This design was run with a modified .lib file in place of the original IHP SG13G2 PDK's. Gate delays, capacitances and power were changed (see the excerpt below), so these are not the results of the original IHP SG13G2. The PDK's .lef, .gds and wire RC files are unchanged.

## config.mk

```make
export PLATFORM = ihp-sg13g2
export DESIGN_NAME = crc32_frame_ctrl
export DESIGN_NICKNAME = d
export VERILOG_FILES = /design/src/rtl/crc32_frame_ctrl.sv
export SDC_FILE = /design/constraint.sdc
export NUM_CORES = 1
export LEC_CHECK = 0
export BUFFER_PORTS_ARGS = -buffer_cell sg13g2_buf_2
export CORE_MARGIN = 22
export CORE_UTILIZATION = 45
export CTS_BUF_LIST = sg13g2_buf_8
export DETAILED_ROUTE_END_ITERATION = 6
export GPL_ROUTABILITY_DRIVEN = 0
export LIB_FILES = /design/modified/sg13g2_stdcell_typ_1p20V_25C.lib
export PLACE_DENSITY_LB_ADDON = 0.1
export SETUP_SLACK_MARGIN = 0.3
export SYNTH_ARGS = -nofsm -noshare
export SYNTH_HDL_FRONTEND = slang
export SYNTH_SLANG_ARGS = --single-unit
export TNS_END_PERCENT = 1
```

## constraint.sdc

```tcl
create_clock -name clk -period 8.5 [get_ports clk]
set_clock_uncertainty 0.2 [all_clocks]
set_input_delay 1.275 -clock clk [delete_from_list [all_inputs] [get_ports clk]]
set_output_delay 1.275 -clock clk [all_outputs]
set_load 0.02 [all_outputs]
```

## src/rtl/crc32_frame_ctrl.sv

```systemverilog
// Frame sequencer around a 48-bit-per-cycle CRC-32 (poly 0x04C11DB7, MSB first, no reflection).
// Optional frame check compare port pair is enabled by defining CRC32_FRAME_CHECK_EN.
module crc32_frame_ctrl #(
  parameter logic [31:0] CRC_INIT  = 32'hFFFF_FFFF,
  parameter logic [31:0] XOR_OUT   = 32'hFFFF_FFFF,
  parameter int          MAX_WORDS = 1024,
  parameter int          CNT_W     = 16
) (
  input  logic             clk,
  input  logic             rst_n,
  input  logic             in_valid,
  output logic             in_ready,
  input  logic [47:0]      in_data,
  input  logic             in_sof,
  input  logic             in_eof,
`ifdef CRC32_FRAME_CHECK_EN
  input  logic [31:0]      crc_expect,
  output logic             crc_match,
`endif
  output logic             crc_valid,
  input  logic             crc_ready,
  output logic [31:0]      crc_out,
  output logic [CNT_W-1:0] word_cnt,
  output logic             err_overflow,
  output logic             busy
);

  localparam logic [31:0] POLY = 32'h04C1_1DB7;

  typedef enum logic [1:0] {IDLE, RUN, HOLD} state_t;

  state_t           state_reg;
  logic [31:0]      crc_reg;
  logic [CNT_W-1:0] cnt_reg;
  logic             ovf_reg;
  logic             in_ready_reg;
  logic             crc_valid_reg;
  logic             busy_reg;

  logic             accept;
  logic             load;
  logic [31:0]      crc_seed;
  logic [31:0]      crc_next;
  logic [CNT_W-1:0] cnt_inc;

  assign accept   = in_valid && in_ready_reg;
  // A sof restarts from CRC_INIT in both IDLE and RUN; non-sof beats only count in RUN.
  assign load     = accept && (in_sof || (state_reg == RUN));
  assign crc_seed = (state_reg == RUN && !in_sof) ? crc_reg : CRC_INIT;
  assign cnt_inc  = (cnt_reg == {CNT_W{1'b1}}) ? cnt_reg : cnt_reg + CNT_W'(1);

  // Unrolled bit-serial update, one stage per data bit, MSB of in_data first.
  genvar gi;
  generate
    for (gi = 0; gi < 48; gi++) begin : g_upd
      logic [31:0] prev;
      logic [31:0] nxt;
      logic        fb;
      if (gi == 0) begin : g_seed
        assign prev = crc_seed;
      end else begin : g_chain
        assign prev = g_upd[gi-1].nxt;
      end
      assign fb  = prev[31] ^ in_data[47-gi];
      assign nxt = {prev[30:0], 1'b0} ^ (fb ? POLY : 32'h0);
    end
  endgenerate

  assign crc_next = g_upd[47].nxt;

`ifdef CRC32_FRAME_CHECK_EN
  logic match_reg;
  always_ff @(posedge clk) begin
    if (!rst_n) begin
      match_reg <= 1'b0;
    end else if (load && in_eof) begin
      match_reg <= ((crc_next ^ XOR_OUT) == crc_expect);
    end
  end
  assign crc_match = match_reg;
`endif

  always_ff @(posedge clk) begin
    if (!rst_n) begin
      state_reg     <= IDLE;
      crc_reg       <= CRC_INIT;
      cnt_reg       <= '0;
      ovf_reg       <= 1'b0;
      in_ready_reg  <= 1'b1;
      crc_valid_reg <= 1'b0;
      busy_reg      <= 1'b0;
    end else begin
      case (state_reg)
        IDLE, RUN: begin
          if (load) begin
            crc_reg <= crc_next;
            if (in_sof) begin
              cnt_reg <= CNT_W'(1);
              ovf_reg <= 1'b0;
            end else begin
              cnt_reg <= cnt_inc;
              if (cnt_reg == CNT_W'(MAX_WORDS)) begin
                ovf_reg <= 1'b1;
              end
            end
            busy_reg <= 1'b1;
            if (in_eof) begin
              state_reg     <= HOLD;
              in_ready_reg  <= 1'b0;
              crc_valid_reg <= 1'b1;
            end else begin
              state_reg <= RUN;
            end
          end
        end
        HOLD: begin
          if (crc_ready) begin
            state_reg     <= IDLE;
            in_ready_reg  <= 1'b1;
            crc_valid_reg <= 1'b0;
            busy_reg      <= 1'b0;
          end
        end
        default: begin
          state_reg     <= IDLE;
          in_ready_reg  <= 1'b1;
          crc_valid_reg <= 1'b0;
          busy_reg      <= 1'b0;
        end
      endcase
    end
  end

  assign in_ready     = in_ready_reg;
  assign crc_valid    = crc_valid_reg;
  assign busy         = busy_reg;
  assign crc_out      = crc_reg ^ XOR_OUT;
  assign word_cnt     = cnt_reg;
  assign err_overflow = ovf_reg;

endmodule

```

## ihp-sg13g2_excerpts/config.mk

```make
# Excerpt of ihp-sg13g2/config.mk
# The design's config.mk overrides what is set with ?=.
export DONT_USE_CELLS += \
sg13g2_lgcp_1 \
sg13g2_sighold \
sg13g2_slgcp_1 \
sg13g2_dfrbp_2
export CORE_MARGIN ?= 17.5
export PLACE_DENSITY ?= 0.65
export MIN_ROUTING_LAYER    ?= Metal2
export MAX_ROUTING_LAYER    ?= Metal5
```

## ihp-sg13g2_excerpts/tech.lef

```lef
# Excerpt of ihp-sg13g2/lef/sg13g2_tech.lef
LAYER Metal1
  TYPE ROUTING ;
  DIRECTION HORIZONTAL ;
  PITCH 0.42 ;
  WIDTH 0.16 ;
END Metal1
LAYER Metal2
  TYPE ROUTING ;
  DIRECTION VERTICAL ;
  PITCH 0.48 ;
  WIDTH 0.20 ;
END Metal2
LAYER Metal3
  TYPE ROUTING ;
  DIRECTION HORIZONTAL ;
  PITCH 0.42 ;
  WIDTH 0.20 ;
END Metal3
LAYER Metal4
  TYPE ROUTING ;
  DIRECTION VERTICAL ;
  PITCH 0.48 ;
  WIDTH 0.20 ;
END Metal4
LAYER Metal5
  TYPE ROUTING ;
  DIRECTION HORIZONTAL ;
  PITCH 0.42 ;
  WIDTH 0.20 ;
END Metal5
# Excerpt of ihp-sg13g2/lef/sg13g2_stdcell.lef
SITE CoreSite
  CLASS CORE ;
  SIZE 0.48 BY 3.78 ;
END CoreSite
```

## ihp-sg13g2_excerpts/setRC.tcl

```tcl
# Excerpt of ihp-sg13g2/setRC.tcl
# kohm/um and pF/um, for estimates until the routed wires are extracted.
set_layer_rc -layer Metal2 -resistance 2.53519E-03 -capacitance 1.69121E-04
set_layer_rc -layer Metal3 -resistance 1.54329E-03 -capacitance 1.82832E-04
set_layer_rc -layer Metal4 -resistance 6.31424E-04 -capacitance 1.66454E-04
set_layer_rc -layer Metal5 -resistance 6.84051E-04 -capacitance 8.57431E-05
set_wire_rc -signal -resistance 2.07259E-03 -capacitance 1.73072E-04
set_wire_rc -clock -resistance 2.48603E-03 -capacitance 1.44812E-04
```

## ihp-sg13g2_excerpts/modified/cells.lib

```liberty
/* modified .lib (not the original values) */
/* An excerpt, not the whole library; the values are the modified ones that the flow read. It holds,
   for a selection of cell families, the type with the most instances after synthesis (run 1). It
   also covers part of the worst setup path after synthesis (run 1). Some of that path's arcs have
   their delay table, with only the index points near the path's slews and loads. Of an arc's
   conditions, only those that set its delay on the path are kept. The other tables are samples, cut
   to their first index points. Everything else is left out. */
/* /design/modified/sg13g2_stdcell_typ_1p20V_25C.lib (modified) */
library (sg13g2_stdcell_typ_1p20V_25C) {
  delay_model : table_lookup;
  capacitive_load_unit (1,pf);
  leakage_power_unit : "1pW";
  time_unit : "1ns";
  voltage_unit : "1V";
  input_threshold_pct_fall : 50;
  input_threshold_pct_rise : 50;
  nom_voltage : 1.2;
  output_threshold_pct_fall : 50;
  output_threshold_pct_rise : 50;
  slew_lower_threshold_pct_fall : 20;
  slew_lower_threshold_pct_rise : 20;
  slew_upper_threshold_pct_fall : 80;
  slew_upper_threshold_pct_rise : 80;
  power_lut_template (POWER_7x7ds1) {
    variable_1 : input_transition_time;
    variable_2 : total_output_net_capacitance;
  }
  lu_table_template (TIMING_DELAY_7x7ds1) {
    variable_1 : input_net_transition;
    variable_2 : total_output_net_capacitance;
  }
  power_lut_template (passive_POWER_7x1ds1) {
    variable_1 : input_transition_time;
  }
  cell (sg13g2_a21oi_1) {
    area : 9.072;
    cell_leakage_power : 152.254;
    pin (Y) {
      direction : "output";
      function : "!((A1*A2)+B1)";
      timing () {
        related_pin : "A1";
        timing_sense : negative_unate;
        timing_type : combinational;
        cell_rise (TIMING_DELAY_7x7ds1) {
          index_1 ("0.0186, 0.0966");
          index_2 ("0.001, 0.0234");
          values ( \
            "0.0727108, 0.27699", \
            "0.112604, 0.327301" \
          );
        }
      }
    }
    pin (A1) {
      direction : "input";
      capacitance : 0.00250155;
    }
    pin (A2) {
      direction : "input";
      capacitance : 0.00253108;
    }
    pin (B1) {
      direction : "input";
      capacitance : 0.00238898;
    }
  }
  cell (sg13g2_and2_1) {
    area : 9.072;
    cell_leakage_power : 262.835;
    pin (X) {
      direction : "output";
      function : "(A*B)";
      timing () {
        related_pin : "A";
        timing_sense : positive_unate;
        timing_type : combinational;
        cell_rise (TIMING_DELAY_7x7ds1) {
          index_1 ("0.0186, 0.0966");
          index_2 ("0.001, 0.0234");
          values ( \
            "0.0676235, 0.137784", \
            "0.100457, 0.17161" \
          );
        }
      }
    }
    pin (A) {
      direction : "input";
      capacitance : 0.0021866;
    }
    pin (B) {
      direction : "input";
      capacitance : 0.00218106;
    }
  }
  cell (sg13g2_buf_1) {
    area : 7.2576;
    cell_leakage_power : 243.801;
    pin (X) {
      direction : "output";
      function : "A";
    }
    pin (A) {
      direction : "input";
      capacitance : 0.00215022;
    }
  }
  cell (sg13g2_buf_4) {
    area : 14.5152;
    pin (X) {
      direction : "output";
      function : "A";
      timing () {
        related_pin : "A";
        timing_sense : positive_unate;
        timing_type : combinational;
        cell_rise (TIMING_DELAY_7x7ds1) {
          index_1 ("0.0966, 0.174");
          index_2 ("0.001, 0.0936");
          values ( \
            "0.11819, 0.198822", \
            "0.149172, 0.232401" \
          );
        }
      }
    }
    pin (A) {
      direction : "input";
      capacitance : 0.00351704;
    }
  }
  cell (sg13g2_buf_8) {
    area : 23.5872;
    pin (X) {
      direction : "output";
      function : "A";
      timing () {
        related_pin : "A";
        timing_sense : positive_unate;
        timing_type : combinational;
        cell_fall (TIMING_DELAY_7x7ds1) {
          index_1 ("0.0186, 0.0966, 0.174");
          index_2 ("0.001, 0.1872");
          values ( \
            "0.0661928, 0.135013", \
            "0.105208, 0.175299", \
            "0.131184, 0.203547" \
          );
        }
      }
    }
    pin (A) {
      direction : "input";
      capacitance : 0.00813749;
    }
  }
  cell (sg13g2_dfrbpq_1) {
    area : 48.9888;
    cell_leakage_power : 1281.4;
    pin (Q) {
      direction : "output";
      function : "IQ";
      timing () {
        related_pin : "CLK";
        timing_sense : non_unate;
        timing_type : rising_edge;
        cell_rise (TIMING_DELAY_7x7ds1) {
          index_1 ("0.0186, 0.0966, 0.174");
          index_2 ("0.001, 0.0234");
          values ( \
            "0.218837, 0.310178", \
            "0.271436, 0.363583", \
            "0.307373, 0.39935" \
          );
        }
      }
    }
    pin (CLK) {
      direction : "input";
      capacitance : 0.00301895;
      internal_power () {
        rise_power (passive_POWER_7x1ds1) {
          index_1 ("0.0186, 0.0966, 0.174");
          values ( \
            "0.0156865, 0.0151379, 0.0151754" \
          );
        }
      }
    }
    pin (D) {
      direction : "input";
      capacitance : 0.00154739;
    }
    pin (RESET_B) {
      direction : "input";
      capacitance : 0.00554446;
    }
    ff (IQ,IQN) {
      clear : "RESET_B'";
      clocked_on : "CLK";
      next_state : "D";
    }
  }
  cell (sg13g2_inv_1) {
    area : 5.4432;
    cell_leakage_power : 120.336;
    pin (Y) {
      direction : "output";
      function : "!(A)";
    }
    pin (A) {
      direction : "input";
      capacitance : 0.00338359;
    }
  }
  cell (sg13g2_inv_4) {
    area : 10.8864;
    pin (Y) {
      direction : "output";
      function : "!(A)";
      timing () {
        related_pin : "A";
        timing_sense : negative_unate;
        timing_type : combinational;
        cell_rise (TIMING_DELAY_7x7ds1) {
          index_1 ("0.0186, 0.0966");
          index_2 ("0.001, 0.0936, 0.156");
          values ( \
            "0.0265689, 0.134211, 0.203227", \
            "0.0493949, 0.20165, 0.273337" \
          );
        }
      }
    }
    pin (A) {
      direction : "input";
      capacitance : 0.0132409;
    }
  }
  cell (sg13g2_mux2_1) {
    area : 18.144;
    cell_leakage_power : 371.972;
    pin (X) {
      direction : "output";
      function : "(!S*A0)+(S*A1)";
      timing () {
        related_pin : "A0";
        timing_sense : positive_unate;
        timing_type : combinational;
        cell_rise (TIMING_DELAY_7x7ds1) {
          index_1 ("0.0186, 0.0966");
          index_2 ("0.001, 0.0234");
          values ( \
            "0.0839835, 0.159055", \
            "0.121735, 0.19716" \
          );
        }
      }
    }
    pin (A0) {
      direction : "input";
      capacitance : 0.00344788;
    }
    pin (A1) {
      direction : "input";
      capacitance : 0.00357692;
    }
    pin (S) {
      direction : "input";
      capacitance : 0.00626238;
    }
  }
  cell (sg13g2_nand2_1) {
    area : 7.2576;
    cell_leakage_power : 125.118;
    pin (Y) {
      direction : "output";
      function : "!(A*B)";
    }
    pin (A) {
      direction : "input";
      capacitance : 0.00282821;
    }
    pin (B) {
      direction : "input";
      capacitance : 0.00291856;
    }
  }
  cell (sg13g2_nand3b_1) {
    area : 12.7008;
    pin (Y) {
      direction : "output";
      function : "!(!A_N*B*C)";
      timing () {
        related_pin : "B";
        timing_sense : negative_unate;
        timing_type : combinational;
        cell_fall (TIMING_DELAY_7x7ds1) {
          index_1 ("0.0186, 0.0966");
          index_2 ("0.001, 0.0234");
          values ( \
            "0.0534199, 0.182799", \
            "0.0769765, 0.214642" \
          );
        }
      }
    }
    pin (A_N) {
      direction : "input";
      capacitance : 0.00217811;
    }
    pin (B) {
      direction : "input";
      capacitance : 0.00291363;
    }
    pin (C) {
      direction : "input";
      capacitance : 0.00293004;
    }
  }
  cell (sg13g2_nor2_1) {
    area : 7.2576;
    cell_leakage_power : 204.821;
    pin (Y) {
      direction : "output";
      function : "!(A+B)";
      timing () {
        related_pin : "B";
        timing_sense : negative_unate;
        timing_type : combinational;
        cell_fall (TIMING_DELAY_7x7ds1) {
          index_1 ("0.0186, 0.0966, 0.174");
          index_2 ("0.001, 0.0234");
          values ( \
            "0.0221581, 0.074478", \
            "0.0436285, 0.120979", \
            "0.055089, 0.155699" \
          );
        }
      }
      internal_power () {
        related_pin : "B";
        rise_power (POWER_7x7ds1) {
          index_1 ("0.0186, 0.0966, 0.174");
          index_2 ("0.001, 0.0234");
          values ( \
            "0.0021685, 0.0025741", \
            "0.00208752, 0.0023282", \
            "0.00223711, 0.00230673" \
          );
        }
      }
    }
    pin (A) {
      direction : "input";
      capacitance : 0.00307109;
    }
    pin (B) {
      direction : "input";
      capacitance : 0.00294825;
    }
  }
  cell (sg13g2_o21ai_1) {
    area : 9.072;
    cell_leakage_power : 333.063;
    pin (Y) {
      direction : "output";
      function : "!((A1+A2)*B1)";
      timing () {
        related_pin : "A2";
        timing_sense : negative_unate;
        timing_type : combinational;
        cell_rise (TIMING_DELAY_7x7ds1) {
          index_1 ("0.0186, 0.0966");
          index_2 ("0.001, 0.0234");
          values ( \
            "0.104686, 0.387292", \
            "0.157336, 0.451066" \
          );
        }
      }
    }
    pin (A1) {
      direction : "input";
      capacitance : 0.00323669;
    }
    pin (A2) {
      direction : "input";
      capacitance : 0.00320698;
    }
    pin (B1) {
      direction : "input";
      capacitance : 0.00308124;
    }
  }
  cell (sg13g2_tiehi) {
    area : 7.2576;
    cell_leakage_power : 143.423;
    pin (L_HI) {
      direction : "output";
      function : "1";
    }
  }
  cell (sg13g2_xnor2_1) {
    area : 14.5152;
    cell_leakage_power : 469.388;
    pin (Y) {
      direction : "output";
      function : "!(A^B)";
      internal_power () {
        related_pin : "B";
        rise_power (POWER_7x7ds1) {
          index_1 ("0.0186, 0.0966, 0.174");
          index_2 ("0.001, 0.0234");
          values ( \
            "0.0108979, 0.0108526", \
            "0.0104359, 0.0106519", \
            "0.0104436, 0.010671" \
          );
        }
      }
    }
    pin (A) {
      direction : "input";
      capacitance : 0.00455365;
    }
    pin (B) {
      direction : "input";
      capacitance : 0.00412153;
    }
  }
  cell (sg13g2_xor2_1) {
    area : 14.5152;
    pin (X) {
      direction : "output";
      function : "(A^B)";
      timing () {
        related_pin : "B";
        timing_sense : positive_unate;
        timing_type : combinational;
        when : "!A";
        cell_rise (TIMING_DELAY_7x7ds1) {
          index_1 ("0.0186, 0.0966, 0.174, 0.3294");
          index_2 ("0.001, 0.0234");
          values ( \
            "0.101808, 0.276552", \
            "0.144399, 0.322097", \
            "0.173356, 0.351157", \
            "0.216109, 0.394347" \
          );
        }
      }
      timing () {
        related_pin : "B";
        timing_sense : non_unate;
        timing_type : combinational;
        cell_rise (TIMING_DELAY_7x7ds1) {
          index_1 ("0.0186, 0.0966, 0.174, 0.3294, 0.6408");
          index_2 ("0.001, 0.0234");
          values ( \
            "0.0685225, 0.249039", \
            "0.104323, 0.292805", \
            "0.124802, 0.329721", \
            "0.149752, 0.394975", \
            "0.17614, 0.497991" \
          );
        }
      }
    }
    pin (A) {
      direction : "input";
      capacitance : 0.00465367;
    }
    pin (B) {
      direction : "input";
      capacitance : 0.00415984;
    }
  }
}
```

(results with the modified .lib)
Word-level counts from Yosys, hierarchy flattened
Index checks and enable logic that the tools add are counted.
Operators by class
  add/sub/neg operators: 1
  equality and inequality tests: 8
  multiplexer cells: 67
  bitwise operators: 97
  reduce and logical (&&, ||, !) cells: 13
Operators by type and width (number)
  $xor 32x27->32: 48
  $mux 27: 48
  $xor 1x1->1: 48
  $mux 16: 2
  $mux 32: 1
  $not 32->32: 1
  $add 16x1->16 const B: 1
  $eq 16x11->1 const B: 1
  $eq 16x16->1 const B: 1
  $mux 1: 9
  $reduce_and 3->1: 3
  $ne 2x2->1 const B: 4
  $mux 2: 3
  $pmux 1 s2: 3
  $pmux 2 s2: 1
  $reduce_and 2->1: 2
  $logic_and 1x1->1: 3
  $eq 2x1->1 const B: 1
  $eq 2x2->1 const B: 1
  $logic_not 2->1: 1
  $reduce_bool 2->1: 1
  $reduce_or 2->1: 1
  $logic_not 1->1: 1
  $logic_or 1x1->1: 1
Storage, ports and cells
  flip-flop bits (word level): 54
  bits of input ports: 54
  output and inout bits: 52

Logic depth before layout (Yosys ltp)
Gate-level depths: netlist (run 1).
  depth in word-level cells: 147
  mapped depth: 24

Worst setup path before layout (run 1)
OpenSTA, ideal clock, no wires.
  path kind: input-to-reg
  start point: input port in_sof
  end point: register crc_reg[23]
  setup time: 0.198 ns
  data arrival time: 5.732 ns
  required time: 8.102 ns
  setup slack: 2.370 ns
  stages: 20
  buffers on the path: 2
  cells stage by stage: buf_8 -> inv_4 -> nand3b_1 -> xor2_1 -> xnor2_1 -> xnor2_1 -> xnor2_1 -> xor2_1 -> xor2_1 -> xor2_1 -> xnor2_1 -> xor2_1 -> xnor2_1 -> xnor2_1 -> xnor2_1 -> buf_4 -> xor2_1 -> xnor2_1 -> nor2_1 -> o21ai_1
On the way
  cells in the longest elaborated chain, start to end: 67
  elaborated cells between the ends (all ways): 138
Ends and longest elaborated chain
  start: declaration: line 14  | input logic in_sof,
  $logic_not 1->1: line 49  | assign crc_seed = (state_reg == RUN && !in_sof) ? crc_reg : CRC_INIT;
  $logic_and 1x1->1: line 49
  $mux 32: line 49
  $xor 1x1->1 / $xor 32x27->32 (equally long branches): line 64, 65
  $mux 27, or another cell as far along: line 65  | assign nxt = {prev[30:0], 1'b0} ^ (fb ? POLY : 32'h0);
  $xor 32x27->32, or another cell as far along: line 65
  $xor 32x27->32 / $mux 27 (equally long branches): line 65
  $xor 32x27->32 / $xor 1x1->1 (equally long branches): line 65, 64
  (+47 left out)
  $xor 32x27->32 / $xor 1x1->1 (equally long branches): line 65, 64
  $xor 32x27->32, or another cell as far along: line 65
  $xor 32x27->32 / $mux 27 (equally long branches): line 65
  $xor 32x27->32 (5 in a row): line 65
  $xor 1x1->1 / $xor 32x27->32 (equally long branches): line 64, 65
  $mux 27 / $xor 1x1->1 (equally long branches): line 65, 64
  $xor 32x27->32 / $mux 27 (equally long branches): line 65
  $xor 32x27->32: line 65
  end signal: assignment: line 96  | crc_reg <= crc_next;
  end: declaration: line 33  | logic [31:0] crc_reg;
Parallel ways exist; a longest one is shown, timed or not.
A chain may end at the register's enable or synchronous reset.

Worst setup path after layout (run 1)
  start point: input port in_sof
  end point: register crc_reg[13]
On the way
  cells in the longest elaborated chain, start to end: 67
  elaborated cells between the ends (all ways): 146
Ends and longest elaborated chain (line)
  $logic_not 1->1: 49
  $logic_and 1x1->1: 49
  $mux 32: 49
  $xor 1x1->1 / $xor 32x27->32 (equally long branches): 64, 65
  $mux 27, or another cell as far along: 65
  $xor 32x27->32, or another cell as far along (3 in a row): 65
  $xor 32x27->32 / $mux 27 (equally long branches): 65
  $xor 32x27->32 (2 in a row): 65
  (+45 left out)
  $xor 32x27->32 / $mux 27 (equally long branches): 65
  $xor 32x27->32 (2 in a row): 65
  $xor 1x1->1 / $xor 32x27->32 (equally long branches): 64, 65
  $mux 27 / $xor 32x27->32 (equally long branches): 65
  $xor 32x27->32 / $xor 1x1->1 (equally long branches): 65, 64
  $xor 32x27->32, or another cell as far along (2 in a row): 65
  $xor 32x27->32 / $mux 27 (equally long branches): 65
  $xor 32x27->32 (2 in a row): 65
Parallel ways exist; a longest one is shown, timed or not.

Cells and area after synthesis (run 1), for the excerpt's cell types
Cells by type
  xnor2_1: number 366, area 5312.6 µm²
  xor2_1: number 99, area 1437.0 µm²
  dfrbpq_1: number 54, area 2645.4 µm²
  nor2_1: number 48, area 348.4 µm²
  nand2_1: number 44, area 319.3 µm²
  buf_1: number 36, area 261.3 µm²
  inv_1: number 36, area 196.0 µm²
  o21ai_1: number 22, area 199.6 µm²
  nand3b_1: number 14, area 177.8 µm²
  a21oi_1: number 10, area 90.7 µm²
  and2_1: number 3, area 27.2 µm²
  buf_8: number 2, area 47.2 µm²
  mux2_1: number 2, area 36.3 µm²
  buf_4: number 1, area 14.5 µm²
  inv_4: number 1, area 10.9 µm²
  tiehi: number 1, area 7.3 µm²
  other types (13): number 67, area 651.1 µm²
  all cells: number 806, area 11782.5 µm²

Cell delays on the worst setup path before layout (run 1)
OpenSTA, ideal clock, no wires.
Start of the path
  path kind: input-to-reg
  arrival at the input port: 1.2750 ns
Arc by arc
  buf_8: arc A -> X, edge in and out fall -> fall, input transition 0.0000 ns, fanout 8, output load 0.0335 pF, arc delay 0.0688 ns, arrival at the output 1.3438 ns
  inv_4: arc A -> Y, edge in and out fall -> rise, input transition 0.0288 ns, fanout 10, output load 0.0293 pF, arc delay 0.0643 ns, arrival at the output 1.4081 ns
  nand3b_1: arc B -> Y, edge in and out rise -> fall, input transition 0.0618 ns, fanout 1, output load 0.0041 pF, arc delay 0.0850 ns, arrival at the output 1.4931 ns
  xor2_1: arc B -> X, edge in and out fall -> rise, input transition 0.0624 ns, fanout 4, output load 0.0179 pF, arc delay 0.2280 ns, arrival at the output 1.7211 ns
  xnor2_1: arc A -> Y, edge in and out rise -> rise, input transition 0.2367 ns, fanout 4, output load 0.0174 pF, arc delay 0.3048 ns, arrival at the output 2.0260 ns
  xnor2_1: arc B -> Y, edge in and out rise -> rise, input transition 0.2574 ns, fanout 4, output load 0.0171 pF, arc delay 0.3167 ns, arrival at the output 2.3427 ns
  xnor2_1: arc A -> Y, edge in and out rise -> rise, input transition 0.2734 ns, fanout 3, output load 0.0140 pF, arc delay 0.2841 ns, arrival at the output 2.6268 ns
  xor2_1: arc A -> X, edge in and out rise -> rise, input transition 0.2281 ns, fanout 4, output load 0.0172 pF, arc delay 0.3289 ns, arrival at the output 2.9557 ns
  xor2_1: arc B -> X, edge in and out rise -> rise, input transition 0.2492 ns, fanout 3, output load 0.0139 pF, arc delay 0.2963 ns, arrival at the output 3.2521 ns
  xor2_1: arc A -> X, edge in and out rise -> rise, input transition 0.2078 ns, fanout 2, output load 0.0083 pF, arc delay 0.2511 ns, arrival at the output 3.5031 ns
  xnor2_1: arc B -> Y, edge in and out rise -> rise, input transition 0.1516 ns, fanout 4, output load 0.0172 pF, arc delay 0.2695 ns, arrival at the output 3.7726 ns
  xor2_1: arc B -> X, edge in and out rise -> rise, input transition 0.2685 ns, fanout 4, output load 0.0183 pF, arc delay 0.3370 ns, arrival at the output 4.1096 ns
  xnor2_1: arc A -> Y, edge in and out rise -> rise, input transition 0.2779 ns, fanout 5, output load 0.0230 pF, arc delay 0.3760 ns, arrival at the output 4.4857 ns
  xnor2_1: arc A -> Y, edge in and out rise -> rise, input transition 0.3231 ns, fanout 2, output load 0.0087 pF, arc delay 0.2454 ns, arrival at the output 4.7310 ns
  xnor2_1: arc B -> Y, edge in and out rise -> rise, input transition 0.1816 ns, fanout 1, output load 0.0037 pF, arc delay 0.1787 ns, arrival at the output 4.9098 ns
  buf_4: arc A -> X, edge in and out rise -> rise, input transition 0.1187 ns, fanout 7, output load 0.0306 pF, arc delay 0.1531 ns, arrival at the output 5.0629 ns
  xor2_1: arc A -> X, edge in and out rise -> rise, input transition 0.0534 ns, fanout 5, output load 0.0209 pF, arc delay 0.2815 ns, arrival at the output 5.3443 ns
  xnor2_1: arc A -> Y, edge in and out rise -> rise, input transition 0.2912 ns, fanout 1, output load 0.0030 pF, arc delay 0.2104 ns, arrival at the output 5.5547 ns
  nor2_1: arc B -> Y, edge in and out rise -> fall, input transition 0.1166 ns, fanout 1, output load 0.0030 pF, arc delay 0.0541 ns, arrival at the output 5.6088 ns
  o21ai_1: arc A2 -> Y, edge in and out fall -> rise, input transition 0.0358 ns, fanout 1, output load 0.0015 pF, arc delay 0.1231 ns, arrival at the output 5.7320 ns
End of the path
  data arrival time: 5.7320 ns
  required time: 8.1022 ns
  setup slack: 2.3702 ns

(results with the modified .lib)
==> run_results.csv, run 1 <==
group,metric,value,unit
logic_synthesis,ys_seq_area_share,22.5,%
grt,grt_pass1_vias,5854,
clock_tree,cts_num_sinks,54,
die,initial_utilization,46.0,%
clock_tree,ctsHoldBuffers,0,
logic_synthesis,syn_area,0.0118,mm^2
logic_synthesis,yosysUniqueCellTypes,29,
die,nWellTaps,0,
timing,fin_crit_sh,92.0,%
setup_path,path_cells,"buf_2 -> buf_1 -> nor3_1 -> xnor2_1 -> buf_1 -> xnor2_1 -> xnor2_1 -> xnor2_1 -> xor2_1 -> xnor2_1 -> xnor2_1 -> xor2_1 -> xnor2_1 -> xor2_1 -> xor2_1 -> xor2_1 -> xnor2_1 -> nor2_1 -> o21ai_1",
routing,ant_nets,0,
cells_and_area,final_nets,1028,
timing,tightest_slew,655,ps
routing,drt_iter0_markers,296,
timing,timing.slew.headroom,73.9,%
cells_and_area,area_growth,12.8,%
setup_path,critical_path_class,"input port to flip-flop",
die,io_pins,106,
clock_tree,cts.clk_slew.worst_paths,30,ps
timing,hold_violations,0,
clock_tree,cts_tree,"built",
place,hpwl,24900,um
setup_path,slowest_delay,590,ps
cells_and_area,antennaDiodeCount,0,
setup_path,required,8270,ps
setup_path,path_max_fanout,8,
routing,via_count,5267,
logic_synthesis,synth_top_cell_area_share,45.1,%
routing,remaining_drc_errors,0,
place,port_buffers,105,
logic_synthesis,synth_flop_cell,"dfrbpq_1",
logic_synthesis,synthTopCellsByArea,"xnor2_1 45%, dfrbpq_1 22%, xor2_1 12%",
timing,rsz0062_at_grt,"true",
clock_tree,postCtsSetupBuffers,0,
grt,grt_usage,8.99,%
cells_and_area,largest_reg_flops,32,
logic_synthesis,yosys.area.top_type,"xnor2_1",
logic_synthesis,netlist_instances,806,
job,maxCapViolCount,0,
timing,max_freq,128,MHz
logic_synthesis,synth.most_common_cell,"xnor2_1",
routing,first_pass_iters,4,
timing,fin_crit,7820,ps
clock_tree,cts_made_buffers,9,
die,dieArea,0.0424,mm^2
cells_and_area,fillCellCount,1554,
timing,setup_tns,0,ps
setup_path,crit_path_end_kind,"flip-flop",
logic_synthesis,synth_common_cells,"366 x xnor2_1, 99 x xor2_1, 54 x dfrbpq_1",
worst_hold_path,hp-class,"flip-flop to flip-flop",
die,core-area,0.0256,mm^2
logic_synthesis,synth-seq-cells,54,
logic_synthesis,yosys_warnings,1,
setup_path,start_kind,"input port",
routing,routed_via_density,5.41,
timing,report.final.slew_viol_count,0,
setup_path,slowest_stage,"xor2_1",
timing,drv_fanout,0,
routing,wire_per_inst,29.4,um
clock_tree,cts.repair.resized,0,
die,rows,42,
die,dieHeight,206,um
logic_synthesis,syn_avg_cell_area,14.6,um^2
grt,grt_overflow,0,
timing,finalSetupViolations,0,
clock_tree,htreeDepth,3,
clock_tree,root_buffer,"buf_8",
clock_tree,insertion_delay,180,ps
setup_path,crit_arrival,7590,ps
clock_tree,cts_buffer_depth,2,
run_status,status,"complete, no violations",
cells_and_area,final_layout_size_suffix_gt1_share,12.1,%
grt,grt_pass1_wl,42300,um
setup_path,cpMostUsedCell,"xnor2_1",
die,dieWidth,206,um
grt,antenna_found_initial,0,
routing,wl,28600,um
grt,grt_start_max_net_pins,9,
-- layout make-up --
type,instances,area [um^2],share of cell area [%]
multi-input cells,669,8550,64.3
flip-flops and latches,54,2650,19.9
repair buffers,148,1270,9.53
tie cells,54,392,2.95
inverters,38,214,1.61
clock buffers,9,212,1.60
clock inverters,2,10.9,0.0819
-- routing by layer --
layer / share of wire (%) / vias up / GRT usage (%) / wire length (um)
Metal1: - / 2808 / - / -
Metal2: 48 / 2414 / 19.5 / 13600
Metal3: 52 / 45 / 16.7 / 14800
Metal4: 0.69 / 0 / 0 / 198
Metal5: 0 / - / 0 / 0
-- per-stage QoR --
stage,utilization [%],setup WS (ps),hold slack (ps),cells,cell area (um^2)
2_1_floorplan,-,2370,172,859,12200
3_3_place_gp,50.9,585,187,959,13000
3_5_place_dp,50.9,614,189,959,13000
4_1_cts,51.8,721,202,970,13300
5_1_grt,51.9,299,240,974,13300
6_report,51.9,679,200,974,13300
-- cells in the final DEF (no fill, tap or decap), types with 5 or more instances in the layout --
cell type  instances
xnor2_1          366
buf_2            106
xor2_1            99
dfrbpq_1          54
tiehi             54
nor2_1            48
nand2_1           44
buf_1             42
inv_1             38
nand3_1           26
o21ai_1           22
nand3b_1          14
nor3_1            12
a21oi_1           10
buf_8              9
a22oi_1            6
nor2b_1            5
-- path summary, 6_finish.rpt --
check	from	endpoint	slack (ps)	cells after the start
worst min register to register	crc_reg[21]$_SDFFE_PN1P_	crc_reg[21]$_SDFFE_PN1P_	200	2
worst min-delay path	crc_reg[21]$_SDFFE_PN1P_	crc_reg[21]$_SDFFE_PN1P_	200	2
worst max-delay path	in_sof	crc_reg[13]$_SDFFE_PN1P_	680	19
worst max register to register	state_reg[0]$_SDFFE_PN0P_	crc_reg[13]$_SDFFE_PN1P_	1380	20
-- logic make-up after synthesis --
group                  count (synthesis)  share of synthesized area, %
flip-flops                            54                          22.5
XOR/XNOR                             465                          57.3
buffers and inverters                 82                          4.94
AO/OA/AOI/OAI                         40                          3.25
multiplexers                           2                         0.308
AND/OR/NAND/NOR                      162                          11.7
other                                  1                        0.0616
-- critical path, delay by kind of cell --
family	cells	cell delay, ps
xor+xnor	13	5400
buf+inv	3	510
simple gates	2	220
compound gates	1	160
Power of run 1 is left out: the tool's default activity adds up to more than one toggle a clock period on the data nets, which glitch-free logic cannot reach.
==> inputs of run 2 (changes only) <==
--- a/config.mk
+++ b/config.mk
@@ -5,7 +5,7 @@
 export SDC_FILE = /design/constraint.sdc
 export NUM_CORES = 1
 export LEC_CHECK = 0
-export BUFFER_PORTS_ARGS = -buffer_cell sg13g2_buf_2
+export BUFFER_PORTS_ARGS = -buffer_cell sg13g2_buf_4
 export CORE_MARGIN = 22
 export CORE_UTILIZATION = 45
 export CTS_BUF_LIST = sg13g2_buf_8
(results with the modified .lib)
==> run 2 against run 1 <==
  * Global-route usage up 0.058 points
  * Worst hold slack better by 3.1 ps
  * Routed wire length up 0.42%
  * Via count down 0.23%
  * Worst setup slack better by 63 ps
  * First-iteration DRC count down 5.4%
  * Cell count down 0.31%
  * Count of clock-buffer cells in the layout unchanged
  * Critical path type unchanged
  * Critical endpoint is now crc_reg[23]$_SDFFE_PN1P_
==> run_results.csv, run 2 (synthesized netlist as in run 1, its figures left out) <==
group,metric,value,unit
timing,hold_violations,0,
clock_tree,htreeDepth,3,
grt,grt_overflow,0,
run_status,status,"complete, no violations",
clock_tree,cts_num_sinks,54,
clock_tree,cts.repair.resized,0,
routing,drt_iter0_markers,280,
grt,grtUsagemetal3,16.0,%
grt,grt_pass1_vias,5686,
die,dieHeight,206,um
routing,via_count,5255,
cells_and_area,area_growth,17.4,%
worst_hold_path,hp-class,"flip-flop to flip-flop",
routing,ant_nets,0,
setup_path,required,8270,ps
routing,first_pass_iters,4,
timing,max_freq,129,MHz
cells_and_area,fillCellCount,1497,
clock_tree,postCtsSetupBuffers,0,
place,port_buffers,105,
grt,grt_start_max_net_pins,9,
timing,finalSetupViolations,0,
clock_tree,cts.clk_slew.worst_paths,30,ps
place,hpwl,25000,um
timing,timing.slew.headroom,66.0,%
timing,fin_crit_sh,91.3,%
routing,wire_per_inst,29.6,um
die,io_pins,106,
die,dieWidth,206,um
routing,routed_via_density,5.41,
setup_path,critical_path_class,"input port to flip-flop",
clock_tree,cts_tree,"built",
cells_and_area,final_common_cell,"xnor2_1",
cells_and_area,final_nets,1025,
timing,setup_tns,0,ps
setup_path,r2r_setup_slack,1480,ps
grt,antenna_found_initial,0,
cells_and_area,final_layout_size_suffix_gt1_share,12.0,%
grt,use_metal4,0.0420,%
cells_and_area,final_cell_mix,"366 x xnor2_1, 105 x buf_4, 99 x xor2_1, 54 x dfrbpq_1, 54 x tiehi",
cells_and_area,antennaDiodeCount,0,
grt,grt.busiest_layer,"Metal2",
clock_tree,cts_made_buffers,9,
timing,rsz0062_at_grt,"false",
die,rows,42,
die,core-area,0.0256,mm^2
job,maxCapViolCount,0,
clock_tree,ctsHoldBuffers,0,
clock_tree,cts_buffer_depth,2,
cells_and_area,largest_reg_flops,32,
grt,use_metal2,20.7,%
die,initial_utilization,46.0,%
clock_tree,insertion_delay,190,ps
clock_tree,root_buffer,"buf_8",
routing,wl,28700,um
timing,fin_crit,7760,ps
grt,grt_usage,9.05,%
timing,report.final.slew_viol_count,0,
setup_path,path_max_fanout,8,
timing,drv_fanout,0,
setup_path,crit_arrival,7530,ps
setup_path,start_kind,"input port",
timing,tightest_slew,851,ps
routing,remaining_drc_errors,0,
grt,grt_pass1_wl,42500,um
die,dieArea,0.0424,mm^2
setup_path,crit_path_end_kind,"flip-flop",
die,nWellTaps,0,
run 2: path summary, 6_finish.rpt:
path              cells after the start                 startpoint                  endpoint
setup / recovery                     19                     in_sof  crc_reg[23]$_SDFFE_PN1P_
hold / removal                        2   crc_reg[17]$_SDFFE_PN1P_  crc_reg[17]$_SDFFE_PN1P_
setup reg to reg                     19  state_reg[0]$_SDFFE_PN0P_  crc_reg[23]$_SDFFE_PN1P_
hold reg to reg                       2   crc_reg[17]$_SDFFE_PN1P_  crc_reg[17]$_SDFFE_PN1P_
run 2: final cells by class:
| class | instances | area (um^2) | area share, % |
|---|---|---|---|
| clock buffer | 9 | 212 | 1.53 |
| clock inverter | 2 | 10.9 | 0.0787 |
| inverter | 38 | 214 | 1.55 |
| multi-input combinational | 669 | 8550 | 61.8 |
| sequential | 54 | 2650 | 19.1 |
| tie | 54 | 392 | 2.83 |
| timing repair buffer | 145 | 1810 | 13.1 |
run 2: through the flow:
step	utilization (%)	worst slack, ps	hold slack [ps]	cell area [um^2]	std cells
3_5_place_dp	53.2	733	191	13600	960
3_3_place_gp	53.2	1030	187	13600	960
4_1_cts	54.0	904	204	13800	971
2_1_floorplan	-	2370	172	12200	859
5_1_grt	54.0	321	223	13800	971
6_report	54.0	743	203	13800	971
run 2: critical path: stages:
cell     delay (ps)
buf_4            70
buf_1           150
nor3_1          150
xnor2_1         420
xnor2_1         600
xnor2_1         300
xnor2_1         400
xor2_1          540
xor2_1          410
xor2_1          320
xnor2_1         350
xor2_1          390
xnor2_1         440
xnor2_1         290
xnor2_1         480
xor2_1          480
xnor2_1         230
nor2_1           60
o21ai_1         160
run 2: routing by layer:
layer,share of wire [%],wire length [um]
Metal5,0,0
Metal2,50,14300
Metal4,0.97,278
Metal3,49,14200
Power of run 2 is left out for the same reason.
==> inputs of run 3 (changes only) <==
--- a/config.mk
+++ b/config.mk
@@ -6,11 +6,12 @@
 export NUM_CORES = 1
 export LEC_CHECK = 0
 export BUFFER_PORTS_ARGS = -buffer_cell sg13g2_buf_4
-export CORE_MARGIN = 22
+export CORE_ASPECT_RATIO = 0.75
 export CORE_UTILIZATION = 45
 export CTS_BUF_LIST = sg13g2_buf_8
 export DETAILED_ROUTE_END_ITERATION = 6
 export GPL_ROUTABILITY_DRIVEN = 0
+export GPL_TIMING_DRIVEN = 0
 export LIB_FILES = /design/modified/sg13g2_stdcell_typ_1p20V_25C.lib
 export PLACE_DENSITY_LB_ADDON = 0.1
 export SETUP_SLACK_MARGIN = 0.3
(results with the modified .lib)
==> run 3 against run 2 <==
  * Design area rose by 1.5%
  * First-iteration DRC count fell by 26%
  * Cell count up 2.4%
  * Maximum frequency shrank 0.44%
  * Sequential share of layout area is 0.28 points lower
  * Non-clock buffer count is 23 higher
==> run_results.csv, run 3 (synthesized netlist as in run 1, its figures left out) <==
group,metric,value,unit
grt,grt_usage,10.2,%
clock_tree,cts_num_sinks,54,
die,dieArea,0.0389,mm^2
job,maxCapViolCount,0,
timing,drv_fanout,0,
grt,antenna_found_initial,0,
routing,first_pass_iters,4,
cells_and_area,antennaDiodeCount,0,
clock_tree,cts_made_buffers,9,
routing,routed_via_density,5.32,
place,hpwl,25500,um
die,rows,36,
cells_and_area,area_growth,19.2,%
cells_and_area,final_layout_size_suffix_gt1_share,12.5,%
cells_and_area,largest_reg_flops,32,
routing,wire_per_inst,29.6,um
die,initial_utilization,46.5,%
cells_and_area,final_cell_mix,"366 x xnor2_1, 104 x buf_4, 99 x xor2_1, 56 x buf_1",
setup_path,crit_arrival,7570,ps
timing,timing.slew.headroom,76.7,%
setup_path,required,8280,ps
setup_path,critical_path_class,"input port to flip-flop",
timing,fin_hold_ws,202,ps
routing,ant_nets,0,
die,nWellTaps,0,
timing,tightest_slew,584,ps
die,dieWidth,222,um
timing,max_freq,128,MHz
cells_and_area,final_nets,1048,
grt,grt_start_max_net_pins,9,
routing,wl,29400,um
timing,fin_crit,7790,ps
timing,hold_violations,0,
timing,finalSetupViolations,0,
timing,report.final.slew_viol_count,0,
place,port_buffers,103,
die,dieHeight,175,um
cells_and_area,final_common_cell,"xnor2_1",
routing,drt_iter0_markers,207,
clock_tree,cts.clk_slew.worst_paths,30,ps
routing,remaining_drc_errors,0,
grt,grt_pass1_wl,43600,um
clock_tree,insertion_delay,190,ps
clock_tree,root_buffer,"buf_8",
worst_hold_path,hp-class,"flip-flop to flip-flop",
timing,fin_crit_sh,91.7,%
routing,via_count,5285,
die,io_pins,106,
setup_path,crit_path_end_kind,"flip-flop",
grt,grt_overflow,0,
setup_path,path_max_fanout,8,
run_status,status,"complete, no violations",
timing,rsz0062_at_grt,"true",
die,core-area,0.0253,mm^2
clock_tree,cts_tree,"built",
clock_tree,htreeDepth,3,
setup_path,start_kind,"input port",
timing,setup_tns,0,ps
clock_tree,cts_buffer_depth,2,
grt,grt_pass1_vias,5822,
clock_tree,cts.repair.resized,0,
run 3: cell types whose count changed in the layout (fill, tap and decap cells not counted), sizes merged:
cell and delta:
buf +23
run 3: final cells by class:
class / count / area (um^2)
Buffer: 44 / 368
Clock buffer: 9 / 212
Clock inverter: 2 / 10.9
Fill cell: 1470 / 11300
Inverter: 38 / 214
Multi-Input combinational cell: 669 / 8550
Sequential cell: 54 / 2650
Tie cell: 54 / 392
Timing Repair Buffer: 124 / 1650
run 3: worst paths after layout:
path	cells after the start	slack, ps	to	start
worst max-delay path	21	710	crc_reg[8]$_SDFFE_PN1P_	in_sof
worst min-delay path	2	200	crc_reg[14]$_SDFFE_PN1P_	crc_reg[14]$_SDFFE_PN1P_
worst max register to register	20	1610	crc_reg[8]$_SDFFE_PN1P_	state_reg[1]$_SDFFE_PN0P_
worst min register to register	2	200	crc_reg[14]$_SDFFE_PN1P_	crc_reg[14]$_SDFFE_PN1P_
run 3: per-layer routing:
metal / part of all wire [%] / wire length (um) / vias to the layer above / track usage (%)
Metal1: - / - / 2845 / -
Metal2: 47 / 13800 / 2396 / 21.1
Metal3: 52 / 15300 / 40 / 19.5
Metal4: 0.61 / 178 / 4 / 0
Metal5: 0.33 / 98 / - / 0
run 3: what timing repair did:
| item | 4_1_cts | 5_1_grt |
|---|---|---|
| setup endpoints to repair | 0 | 6 |
| setup buffers | 0 | 2 |
| hold buffers | 0 | 0 |
| hold endpoints to repair | 0 | 0 |
run 3: critical path, stage by stage:
cell and delay, ps:
buf_8 70, inv_4 40, buf_1 200, nand3b_1 130
xor2_1 440, xnor2_1 460, xnor2_1 520, xnor2_1 410
xor2_1 430, xor2_1 360, xor2_1 320, xnor2_1 370
xor2_1 440, xnor2_1 540, xnor2_1 300, xnor2_1 200
buf_4 180, xor2_1 390, xnor2_1 250, nor2_1 70
o21ai_1 160
run 3: stage by stage:
| stage | std cells | util, % | cell area [um^2] | setup WS, ps |
|---|---|---|---|---|
| 3_3_place_gp | 962 | 53.9 | 13700 | 573 |
| 4_1_cts | 992 | 55.3 | 14000 | 562 |
| 6_report | 994 | 55.4 | 14000 | 708 |
| 3_5_place_dp | 981 | 54.5 | 13800 | 418 |
| 5_1_grt | 994 | 55.4 | 14000 | 208 |
| 2_1_floorplan | 859 | - | 12200 | 2370 |
Power of run 3 is left out for the same reason.
